$ cat src/rtl/serial_rx_if.sv
// Host-side bundle for serial_rx: serial input, frame control and byte readout.
// The master modport is the host/transmitter side, the slave modport is the receiver.
interface serial_rx_if;
  logic       rx;
  logic       start;
  logic [2:0] nbytes;
  logic [2:0] sel;
  logic       get;
  logic       ack;
  logic [7:0] data;
  logic       valid;
  logic       busy;
  logic       ovr;
  logic       perr;

  modport master (
    output rx, start, nbytes, sel, get, ack,
    input  data, valid, busy, ovr, perr
  );

  modport slave (
    input  rx, start, nbytes, sel, get, ack,
    output data, valid, busy, ovr, perr
  );
endinterface

$ cat src/rtl/serial_rx.sv
// Deserialiser for a raw LSB-first bitstream framed by an external start strobe.
// Optional even-parity check is compiled in with SERIAL_RX_PARITY_EN.
module serial_rx #(
  parameter int MAX_BYTES = 6
) (
  input logic        clk,
  input logic        nRst,
  serial_rx_if.slave bus
);

  localparam int BufW = 8 * MAX_BYTES;

  typedef enum logic [1:0] {IDLE, RECV, DONE} state_e;

  state_e            state_q, state_d;
  logic [BufW-1:0]   rxBuf_q, rxBuf_d;
  logic [5:0]        idx_q, idx_d;
  logic [5:0]        len_q, len_d;
  logic [5:0]        endIdx;
  logic [7:0]        data_q, data_d;
  logic              ovr_q, ovr_d;
  logic              perr_q, perr_d;
  logic              startOk;

`ifdef SERIAL_RX_PARITY_EN
  logic              parBit_q, parBit_d;
  assign endIdx = len_q + 6'd1;
`else
  assign endIdx = len_q;
`endif

  assign startOk = bus.start && (bus.nbytes != 3'd0) && (bus.nbytes <= 3'(MAX_BYTES));

  // RECV ends with one tail cycle after the final sample, so valid rises an edge later.
  always_comb begin
    state_d = state_q;
    rxBuf_d = rxBuf_q;
    idx_d   = idx_q;
    len_d   = len_q;
    data_d  = data_q;
    ovr_d   = ovr_q;
    perr_d  = perr_q;
`ifdef SERIAL_RX_PARITY_EN
    parBit_d = parBit_q;
`endif

    case (state_q)
      RECV: begin
        idx_d = idx_q + 6'd1;
        for (int k = 0; k < BufW; k++) begin
          if ((idx_q == 6'(k)) && (idx_q < len_q)) begin
            rxBuf_d[k] = bus.rx;
          end
        end
`ifdef SERIAL_RX_PARITY_EN
        if (idx_q == len_q) begin
          parBit_d = bus.rx;
        end
`endif
        if (idx_q == endIdx) begin
          state_d = DONE;
          idx_d   = idx_q;
`ifdef SERIAL_RX_PARITY_EN
          perr_d  = (^rxBuf_q) ^ parBit_q;
`endif
        end
      end
      default: begin
        if (startOk) begin
          state_d = RECV;
          rxBuf_d = '0;
          idx_d   = '0;
          len_d   = {bus.nbytes, 3'b000};
          perr_d  = 1'b0;
          if (state_q == DONE) begin
            ovr_d = !bus.ack;
          end
        end else if ((state_q == DONE) && bus.ack) begin
          state_d = IDLE;
          ovr_d   = 1'b0;
          perr_d  = 1'b0;
        end
      end
    endcase

    if (bus.get) begin
      data_d = 8'h00;
      for (int k = 0; k < MAX_BYTES; k++) begin
        if (bus.sel == 3'(k)) begin
          data_d = rxBuf_q[8*k +: 8];
        end
      end
    end
  end

  always_ff @(posedge clk) begin
    if (!nRst) begin
      state_q <= IDLE;
      rxBuf_q <= '0;
      idx_q   <= '0;
      len_q   <= '0;
      data_q  <= '0;
      ovr_q   <= 1'b0;
      perr_q  <= 1'b0;
    end else begin
      state_q <= state_d;
      rxBuf_q <= rxBuf_d;
      idx_q   <= idx_d;
      len_q   <= len_d;
      data_q  <= data_d;
      ovr_q   <= ovr_d;
      perr_q  <= perr_d;
    end
  end

`ifdef SERIAL_RX_PARITY_EN
  always_ff @(posedge clk) begin
    if (!nRst) begin
      parBit_q <= 1'b0;
    end else begin
      parBit_q <= parBit_d;
    end
  end
`endif

  assign bus.data  = data_q;
  assign bus.valid = (state_q == DONE);
  assign bus.busy  = (state_q == RECV);
  assign bus.ovr   = ovr_q;
  assign bus.perr  = perr_q;

endmodule

$ cat src/flat_wrapper.sv
// flat-port wrapper written by rule: the top's interface ports become plain ports
module serial_rx_flat 
#(
  parameter int MAX_BYTES = 6
)
  (clk, nRst, bus_rx, bus_start, bus_nbytes, bus_sel, bus_get, bus_ack, bus_data, bus_valid, bus_busy, bus_ovr, bus_perr);
  serial_rx_if bus_i ();
  input logic clk;
  input logic nRst;
  input wire logic [$bits(bus_i.rx)-1:0] bus_rx;
  input wire logic [$bits(bus_i.start)-1:0] bus_start;
  input wire logic [$bits(bus_i.nbytes)-1:0] bus_nbytes;
  input wire logic [$bits(bus_i.sel)-1:0] bus_sel;
  input wire logic [$bits(bus_i.get)-1:0] bus_get;
  input wire logic [$bits(bus_i.ack)-1:0] bus_ack;
  output wire logic [$bits(bus_i.data)-1:0] bus_data;
  output wire logic [$bits(bus_i.valid)-1:0] bus_valid;
  output wire logic [$bits(bus_i.busy)-1:0] bus_busy;
  output wire logic [$bits(bus_i.ovr)-1:0] bus_ovr;
  output wire logic [$bits(bus_i.perr)-1:0] bus_perr;
  assign bus_i.rx = bus_rx;
  assign bus_i.start = bus_start;
  assign bus_i.nbytes = bus_nbytes;
  assign bus_i.sel = bus_sel;
  assign bus_i.get = bus_get;
  assign bus_i.ack = bus_ack;
  assign bus_data = bus_i.data;
  assign bus_valid = bus_i.valid;
  assign bus_busy = bus_i.busy;
  assign bus_ovr = bus_i.ovr;
  assign bus_perr = bus_i.perr;
  serial_rx #(.MAX_BYTES(MAX_BYTES)) u_core (.clk(clk), .nRst(nRst), .bus(bus_i));
endmodule
$ cat config.mk
export PLATFORM = asap7
export DESIGN_NAME = serial_rx_flat
export DESIGN_NICKNAME = d
export VERILOG_FILES = /design/src/rtl/serial_rx_if.sv /design/src/rtl/serial_rx.sv /design/src/flat_wrapper.sv
export SDC_FILE = /design/constraint.sdc
export NUM_CORES = 1
export LEC_CHECK = 0
export BUFFER_PORTS_ARGS = -buffer_cell BUFx2_ASAP7_75t_R
export CAP_MARGIN = 20
export CORE_UTILIZATION = 55
export CORNER = BC
export DETAILED_ROUTE_END_ITERATION = 12
export PLACE_DENSITY = 0.78
export SLEW_MARGIN = 20
export SYNTH_ARGS = -nofsm -noshare
export SYNTH_HDL_FRONTEND = slang
export SYNTH_SLANG_ARGS = --single-unit
$ cat constraint.sdc
# times in ps, capacitances in fF
create_clock -name clk -period 190 [get_ports clk]
set_input_delay 19 -clock clk [delete_from_list [all_inputs] [get_ports clk]]
set_output_delay 19 -clock clk [all_outputs]
set_load 10 [all_outputs]
==> results of run 1 <==
-- metrics by stage --
| step | util [%] | cell area (sq um) | power [mW] | setup slack [ps] | TNS (ps) |
|---|---|---|---|---|---|
| floorplan | - | 56.1 | 0.765 | -6.61 | -167 |
| global placement | 60.8 | 61.0 | 0.822 | 3.06 | 0 |
| detailed placement | 60.8 | 61.0 | 0.824 | -0.581 | -3.41 |
| CTS | 63.9 | 64.1 | 1.32 | 0.301 | 0 |
| global route | 65.0 | 65.2 | 1.37 | -2.75 | -25.0 |
| finish | 65.0 | 65.2 | 1.34 | 1.20 | 0 |
-- cell families after synthesis --
logic type                count (synthesis)
other                                     1
AOI/OAI and AO/OA                       155
buffers and inverters                   102
and+or+nand+nor                         124
xor gates and xnor gates                  3
DFF                                      68
-- area by class of cell --
class	instances	share of cell area (%)
multi-input combinational	283	46.9
sequential	68	30.4
timing repair buffer	79	11.2
inverter	67	4.63
tap	74	3.31
clock buffer	14	3.24
clock inverter	2	0.268
tie	1	0.0671
-- power breakdown --
part | switching, mW | total, mW | internal (mW)
Clock | 0.215 | 0.508 | 0.294
Sequential | 0.00612 | 0.554 | 0.548
Combinational | 0.158 | 0.277 | 0.119
-- what timing repair did --
item / CTS / global route
gates resized for setup: 1 / 14
pin swaps: 1 / 6
endpoints found under the hold margin: 6 / 0
setup buffers: 3 / 5
hold buffers: 6 / 0
gates cloned: 0 / 3
setup endpoints to repair: 1 / 45
-- state kept, by name (all words and copies together) (netlist names) --
name	cells
u_core.bus.ovr	1
u_core.state_q	2
u_core.endIdx	3
u_core.rxBuf_q	48
u_core.idx_q	6
u_core.bus.data	8
-- worst paths after layout --
kind | endpoint | start | cells after the start
min reg2reg | u_core.bus.data[7] | u_core.bus.data[7] | 3
max reg2reg | u_core.rxBuf_q[23] | u_core.idx_q[4] | 6
min | u_core.bus.data[1] | bus_get | 3
max | u_core.rxBuf_q[23] | u_core.idx_q[4] | 6
-- worst max-delay path, delay by kind of cell (launching register included) --
kind            cells  cell delay [ps]
simple gates        2               47
compound gates      3               66
flops               1               52
buf+inv             1               21
-- synth_stat cells, drive strengths merged --
master / instances / area (sq um)
AND2: 22 / 1.92
AND3: 25 / 2.22
AND4: 7 / 0.714
AND5: 3 / 0.525
AO21: 21 / 1.84
AO22: 2 / 0.292
AO32: 39 / 4.55
AOI21: 2 / 0.233
AOI211: 5 / 0.875
BUF: 35 / 2.81
DFFHQN: 68 / 19.8
INV: 67 / 2.95
NAND2: 23 / 2.19
NAND3: 1 / 0.160
NOR2: 13 / 1.14
OA21: 9 / 0.919
OA211: 57 / 6.65
OA22: 6 / 0.875
OA222: 4 / 0.700
OA33: 1 / 0.146
OAI21: 7 / 0.816
OAI22: 2 / 0.292
OR2: 6 / 0.525
OR3: 18 / 1.57
OR4: 3 / 0.306
OR5: 3 / 0.350
TIELO: 1 / 0.0437
XNOR2: 3 / 0.481
-- layer usage --
metal	GRT usage (%)	part of all wire (%)	vias to the layer above	routed length [microns]
M7	0	0	-	0
M6	0	0	0	0
M5	2.38	1.5	0	20
M4	2.32	12	29	150
M3	22.5	53	370	694
M2	23.7	33	2482	436
M1	-	-	1773	-
==> summary.txt, run 1 <==
Final layout
  – Final Non-Filler Cells: 588
  – Most frequent cells in the layout: DFFHQNx1, INVx1, OA211x2
  – Nets: 521
  – # fillers: 510
  – Diode count: 0
  – Share of cells above drive strength 1: 42.4%
  – Reg area: 19.8 sq um
  – Multi-input gate area: 30.6 sq um
  – Commonest non-fill, non-tap cell in the layout: DFFHQNx1
  – Synth-to-layout area growth: 16.6%

Routing
  – Wirelength per Cell: 2.21 microns
  – First-pass DRT Iterations: 4
  – Vias per Instance: 7.91
  – Routed wire length: 1300 microns
  – 1st-iter DRT viols: 166
  – Via count: 4654
  – Final ANT Viol Nets: 0
  – Remaining DRCs: 0

Yosys
  – Syn_nets: 465
  – Largest family of logic cells by synthesized area: compound AO/OA/AOI/OAI gates
  – Synth cell types: 34
  – XOR/XNOR Fraction of Synth Area: 0.860%
  – Register area share after synthesis: 35.5%
  – Seq cells post-synth: 68
  – Compound-cell area share of the yosys netlist: 32.5%
  – Adder-cell share of the synthesized area: 0%
  – Synth Warn #: 1
  – Synth Cell Area: 55.9 sq um
  – Synth Area per Inst: 0.123 sq um
  – Simple logic cell fraction of the synthesized area: 20.8%
  – Synth Instances: 453

STA
  – Tmin final: 189 ps
  – Relative slew slack: 75.1%
  – Fin. max-slew vios: 0
  – Final period utilization: 99.4%
  – Final setup fails: 0
  – Fin Hold WS: 1.96 ps
  – Fmax: 5300 MHz
  – Clk_skew: 4.20 ps
  – Final Hold Fails: 0
  – Unrepaired setup endpoints after global routing: yes
  – Worst Tran Pin Value: 79.6 ps

GRT
  – Vias in the first global route: 4095
  – Gr usage total: 10.5%
  – Global-route wire length before repair: 2010 microns
  – Total gr overflow: 0
  – Largest net degree at the start of global routing: 64

Clocking
  – Max clock buf depth: 2
  – Root buf cell: BUFx2
  – Clock Latency Late Sink: 48 ps
  – Clk slew on worst S/H paths: 28 ps
  – Num CTS Buffers: 9
  – CTS tree: done
  – Sink Count: 68
  – H-tree levels: 3

Worst setup path
  – R2r setup slk: 1 ps
  – Crit-path slowest cell: DFFHQNx1
  – Slowest stage delay, CP: 52 ps
  – Most frequent CP cell: AO22x2
  – Critical Path RT: 237 ps
  – Startpoint Class: flip-flop
  – Critical path cell sequence: AO22x2 > AO22x2 > NAND2x2 > OR5x1 > BUFx3 > OA211x2
  – Critical path class: reg -> reg
  – CP endpoint kind: flip-flop
  – Worst-path fanout max: 6
  – Worst EP arrival: 235 ps

Placed design
  – IO buf count: 22
  – Dpl hpwl: 888 microns
  – Placed cells: 555
  – Routability cong.: 0.573

Pwr
  – Pleak: 43.9 nW
  – Pwr per Cell Area: 20600 nW/um^2
  – VDD IR max: 0.00800 V

Hold path
  – Min-Delay Path Class: in -> reg

Die
  – Die span in y: 12.1 microns
  – Placeable core area: 100 sq um
  – Total die area: 146 sq um
  – # IOs: 24
  – Die W: 12.1 microns
  – Starting Density: 55.7%
  – Site Rows: 37

Status
  – Status: finished, final reports clean

Job
  – Max-cap violations: 0
Power figures use the tool's default switching activity.
==> inputs of run 2 (changes only) <==
Settings changed: RECOVER_POWER from default to 100.
==> summary.txt, run 2 (synthesis gave the netlist of run 1 again) <==
Final layout
  – Nets: 521 (unchanged)
  – # fillers: 511 (+0.20%)
  – Largest reg by FF count: u_core.rxBuf_q
  – Share of cells above drive strength 1: 42.4% (unchanged)
  – Synth-to-layout area growth: 16.6% (about the same)
  – Most frequent cells in the layout: DFFHQNx1, INVx1, OA211x2
  – Number of flip-flops under the largest register name: 48 (unchanged)
  – Reg area: 19.8 sq um (unchanged)
  – Multi-input gate area: 30.6 sq um (unchanged)
  – Commonest non-fill, non-tap cell in the layout: DFFHQNx1
  – Diode count: 0 (unchanged)

Routing
  – M3 WL: 694 microns (unchanged)
  – Wirelength per Cell: 2.21 microns (unchanged)
  – Wire length on M2: 436 microns (unchanged)
  – Remaining DRCs: 0 (unchanged)
  – Routed wire length: 1300 microns (unchanged)
  – First-pass DRT Iterations: 4 (unchanged)
  – 1st-iter DRT viols: 166 (unchanged)
  – Final ANT Viol Nets: 0 (unchanged)
  – Vias per Instance: 7.91 (unchanged)
  – Via count: 4654 (unchanged)
  – WL M4: 150 microns (unchanged)

Placed design
  – Dpl hpwl: 888 microns (unchanged)
  – IO buf count: 22 (unchanged)
  – Routability cong.: 0.573 (unchanged)

Clocking
  – Sink Count: 68 (unchanged)
  – Clk slew on worst S/H paths: 28 ps (about the same)
  – Num CTS Buffers: 9 (unchanged)
  – Root buf cell: BUFx2
  – CTS tree: done
  – H-tree levels: 3 (unchanged)
  – Clock Latency Late Sink: 48 ps (about the same)
  – Max clock buf depth: 2 (unchanged)

Worst setup path
  – FF-to-FF path depth: 6 (unchanged)
  – Worst-path fanout max: 6 (unchanged)
  – Critical Path RT: 237 ps (about the same)
  – R2r setup slk: 1 ps (about the same)
  – Startpoint Class: flip-flop
  – R2R Path End: u_core.rxBuf_q[23]
  – Critical R2R Launch: u_core.idx_q[4]
  – Worst EP arrival: 235 ps (about the same)
  – CP endpoint kind: flip-flop
  – Critical path class: reg -> reg

Die
  – Starting Density: 55.7% (unchanged)
  – # IOs: 24 (unchanged)
  – Total die area: 146 sq um (unchanged)
  – Die W: 12.1 microns (unchanged)
  – Site Rows: 37 (unchanged)
  – Die span in y: 12.1 microns (unchanged)
  – Placeable core area: 100 sq um (unchanged)

Hold path
  – Min-Delay Path Class: in -> reg
  – Worst hold start: bus_get
  – Cell count of the worst hold path: 3 (unchanged)
  – Hold EP: u_core.bus.data[1]

GRT
  – Gr usage total: 10.5% (unchanged)
  – Global-route wire length before repair: 2010 microns (unchanged)
  – Largest net degree at the start of global routing: 64 (unchanged)
  – Vias in the first global route: 4095 (unchanged)
  – Total gr overflow: 0 (unchanged)

Pwr
  – Pwr per Cell Area: 20600 nW/um^2 (about the same)
  – Pleak: 43.8 nW (-0.10%)
  – VDD IR max: 0.00800 V (about the same)
  – Tot Pwr: 1.34 mW (about the same)

STA
  – Fmax: 5300 MHz (unchanged)
  – Unrepaired setup endpoints after global routing: yes
  – Final setup fails: 0 (unchanged)
  – Final Hold Fails: 0 (unchanged)
  – Fin Hold WS: 1.96 ps (unchanged)
  – Fin. max-slew vios: 0 (unchanged)
  – Clk_skew: 4.20 ps (unchanged)
  – Relative slew slack: 75.1% (unchanged)
  – Worst Tran Pin Value: 79.6 ps (unchanged)
  – Tmin final: 189 ps (unchanged)
  – Final period utilization: 99.4% (unchanged)
  – Fin Setup TNS: 0 ps (unchanged)

Status
  – Status: finished, final reports clean

Job
  – Max-cap violations: 0 (unchanged)
run 2: changes by cell type in the layout (fill, tap and decap cells not counted):
cell   previous run  this run
BUFx3            38        37
BUFx2            36        37
run 2: metrics by stage:
stage / cells / setup slack [ps] / cell area, sq um / util, %
after global placement: 555 / 3.06 / 61.0 / 60.8
final: 588 / 1.20 / 65.2 / 65.0
after floorplan: 453 / -6.61 / 56.1 / -
after detailed placement: 555 / -0.581 / 61.0 / 60.8
after CTS: 580 / 0.301 / 64.1 / 63.9
after global routing: 588 / -2.75 / 65.2 / 65.0
run 2: metal layers:
layer	share of wire (%)	global-route usage, %	vias up
M3	53	22.5	370
M2	33	23.7	2482
M1	-	-	1773
M6	0	0	0
M5	1.5	2.38	0
M7	0	0	-
M4	12	2.32	29
run 2: what timing repair did:
action / CTS / global route
setup buffers: 3 / 5
gates resized for setup: 1 / 14
endpoints found under the hold margin: 6 / 0
pin swaps: 1 / 6
cloned: 0 / 3
setup endpoints to repair: 1 / 45
hold buffers: 6 / 0
run 2: how the worst max path moves through the flow:
stage	start	endpoint	slack, ps	cells after the start
6_report	u_core.idx_q[4]	u_core.rxBuf_q[23]	1	6
5_1_grt	u_core.idx_q[4]	u_core.rxBuf_q[31]	-3	7
4_1_cts	u_core.state_q[0]	u_core.rxBuf_q[8]	0.3	8
3_5_place_dp	u_core.endIdx[4]	u_core.rxBuf_q[5]	-0.6	7
3_3_place_gp	u_core.idx_q[4]	u_core.rxBuf_q[32]	3	7
2_1_floorplan	u_core.idx_q[4]	u_core.rxBuf_q[32]	-7	7
run 2: layout make-up:
| class | instances | share of cell area, % |
|---|---|---|
| clock buffers | 14 | 3.24 |
| clock inverters | 2 | 0.268 |
| inverters | 67 | 4.63 |
| multi-input cells | 283 | 46.9 |
| flip-flops and latches | 68 | 30.4 |
| well taps | 74 | 3.31 |
| tie cells | 1 | 0.0671 |
| repair buffers | 79 | 11.1 |
run 2: worst max-delay path, cell delays in order (launching register included):
cell and delay, ps:
DFFHQNx1 52, AO22x2 22, AO22x2 21, NAND2x2 9, OR5x1 39, BUFx3 21
OA211x2 23
run 2: power breakdown:
group | leakage (nW) | internal (mW) | total, mW | switching [mW]
sequential | 11.2 | 0.548 | 0.554 | 0.00609
combinational | 30.6 | 0.119 | 0.277 | 0.158
clock | 1.98 | 0.294 | 0.508 | 0.215
total | 43.8 | 0.961 | 1.34 | 0.379
==> inputs of run 3 (changes only) <==
Settings changed: BUFFER_PORTS_ARGS -buffer_cell BUFx2_ASAP7_75t_R to -buffer_cell BUFx4_ASAP7_75t_R.
==> summary.txt, run 3 (synthesis gave the netlist of run 1 again) <==
STA
  – Clk_skew: 4.29 ps (+0.0962 ps)
  – Final Hold Fails: 0 (unchanged)
  – Relative slew slack: 82.4% (+7.3 points)
  – Tmin final: 189 ps (-0.00805 ps)
  – Final period utilization: 99.4% (about the same)
  – Fin. max-slew vios: 0 (unchanged)
  – Final setup fails: 0 (unchanged)
  – Fmax: 5300 MHz (about the same)
  – Fin Setup TNS: 0 ps (unchanged)
  – Unrepaired setup endpoints after global routing: yes
  – Worst Tran Pin Value: 56.4 ps (-23.2 ps)

Routing
  – First-pass DRT Iterations: 4 (unchanged)
  – M3 WL: 655 microns (-5.6%)
  – Wirelength per Cell: 2.17 microns (-2.0%)
  – Routed wire length: 1260 microns (-3.4%)
  – Vias per Instance: 7.83 (-1.1%)
  – Wire length on M2: 432 microns (-0.92%)
  – Final ANT Viol Nets: 0 (unchanged)
  – WL M4: 135 microns (-10%)
  – Via count: 4540 (-2.4%)
  – 1st-iter DRT viols: 147 (-11%)
  – Remaining DRCs: 0 (unchanged)

Clocking
  – CTS tree: done
  – Sink Count: 68 (unchanged)
  – Max clock buf depth: 2 (unchanged)
  – Clock Latency Late Sink: 48 ps (about the same)
  – Root buf cell: BUFx2
  – Num CTS Buffers: 9 (unchanged)
  – H-tree levels: 3 (unchanged)
  – Clk slew on worst S/H paths: 25 ps (-3 ps)

Hold path
  – Hold EP: u_core.rxBuf_q[47]
  – Cell count of the worst hold path: 3 (unchanged)
  – Worst hold start: bus_rx
  – Min-Delay Path Class: in -> reg

Worst setup path
  – R2r setup slk: 1 ps (about the same)
  – Critical Path RT: 236 ps (about the same)
  – Critical path class: reg -> reg
  – R2R Path End: u_core.rxBuf_q[16]
  – FF-to-FF path depth: 6 (unchanged)
  – Worst EP arrival: 235 ps (about the same)
  – CP endpoint kind: flip-flop
  – Critical R2R Launch: u_core.idx_q[4]
  – Worst-path fanout max: 9 (+3)
  – Startpoint Class: flip-flop

Final layout
  – Nets: 514 (-1.3%)
  – Reg area: 19.8 sq um (about the same)
  – Share of cells above drive strength 1: 41.5% (-0.91 points)
  – Final instance area: 63.7 sq um (-2.2%)
  – Number of flip-flops under the largest register name: 48 (unchanged)
  – Most frequent cells in the layout: DFFHQNx1, INVx1, OA211x2
  – # fillers: 540 (+5.7%)
  – Largest reg by FF count: u_core.rxBuf_q
  – Multi-input gate area: 30.5 sq um (-0.29%)
  – Synth-to-layout area growth: 14.0%
  – Commonest non-fill, non-tap cell in the layout: DFFHQNx1
  – Diode count: 0 (unchanged)

Status
  – Status: finished, final reports clean

GRT
  – Largest net degree at the start of global routing: 34 (-47%)
  – Vias in the first global route: 4151 (+1.4%)
  – Gr usage total: 10.5% (+0.022 points)
  – Total gr overflow: 0 (unchanged)
  – Global-route wire length before repair: 2000 microns (-0.40%)

Die
  – Starting Density: 55.7% (unchanged)
  – # IOs: 24 (unchanged)
  – Die span in y: 12.1 microns (unchanged)
  – Site Rows: 37 (unchanged)
  – Die W: 12.1 microns (unchanged)
  – Total die area: 146 sq um (unchanged)
  – Placeable core area: 100 sq um (unchanged)

Job
  – Max-cap violations: 0 (unchanged)

Placed design
  – Cell area after placement: 61.8 sq um (+1.3%)
  – IO buf count: 22 (unchanged)
  – Routability cong.: 0.613 (+7.1%)
  – Dpl hpwl: 898 microns (+1.1%)

Pwr
  – Pleak: 42.1 nW (-4.0%)
  – Pwr per Cell Area: 17800 nW/um^2 (-13%)
  – VDD IR max: 0.00741 V (-7.4%)
run 3: metrics by stage:
step	util, %	hold slack [ps]	std cells	setup slack [ps]	total power [mW]
2_1_floorplan	-	24.8	453	-6.61	0.765
6_report	63.5	2.53	580	1.21	1.13
3_3_place_gp	61.6	42.0	556	-1.21	0.830
5_1_grt	63.5	0.411	580	-1.87	1.16
3_5_place_dp	61.6	42.5	556	-2.44	0.832
4_1_cts	63.4	0.0338	578	0.109	1.12
run 3: final cells by class:
class / count / share of cell area, %
multi-input combinational: 282 / 47.8
tie: 1 / 0.0686
clock buffer: 14 / 1.81
inverter: 67 / 4.74
tap: 74 / 3.39
sequential: 68 / 31.1
timing repair buffer: 73 / 11.0
clock inverter: 1 / 0.114
run 3: how the worst max path moves through the flow:
stage	start	endpoint	slack, ps	depth (start not counted)
floorplan	u_core.idx_q[4]	u_core.rxBuf_q[32]	-7	7
global placement	u_core.idx_q[4]	u_core.rxBuf_q[27]	-1	7
detailed placement	u_core.idx_q[4]	u_core.rxBuf_q[17]	-2	7
CTS	u_core.state_q[0]	bus_busy	0.1	5
global route	u_core.idx_q[4]	u_core.rxBuf_q[17]	-2	7
finish	u_core.idx_q[4]	u_core.rxBuf_q[16]	1	6
run 3: critical path: stages (launching register included):
cell      delay (ps)
DFFHQNx1          52
AO22x2            22
AO22x2            21
NAND2x2           10
OR5x1             36
BUFx6f            18
OA211x2           24
run 3: per-layer routing:
layer / GRT usage (%) / vias up / share of wire [%]
M6: 0 / 0 / 0
M4: 2.24 / 41 / 11
M1: - / 1757 / -
M7: 0 / - / 0
M2: 23.0 / 2400 / 34
M3: 22.5 / 340 / 52
M5: 3.38 / 2 / 2.7
run 3: timing repair:
item | 4_1_cts | 5_1_grt
endpoints found under the setup margin | 1 | 41
endpoints found under the hold margin | 4 | 3
setup buffers | 3 | 0
hold buffers | 4 | 2
pin swaps | 1 | 6
resized for setup | 0 | 7
run 3: power breakdown:
| group | internal, mW | switching (mW) | leakage, nW |
|---|---|---|---|
| logic | 0.114 | 0.154 | 30.1 |
| clock network | 0.117 | 0.195 | 0.788 |
| registers | 0.548 | 0.00649 | 11.2 |
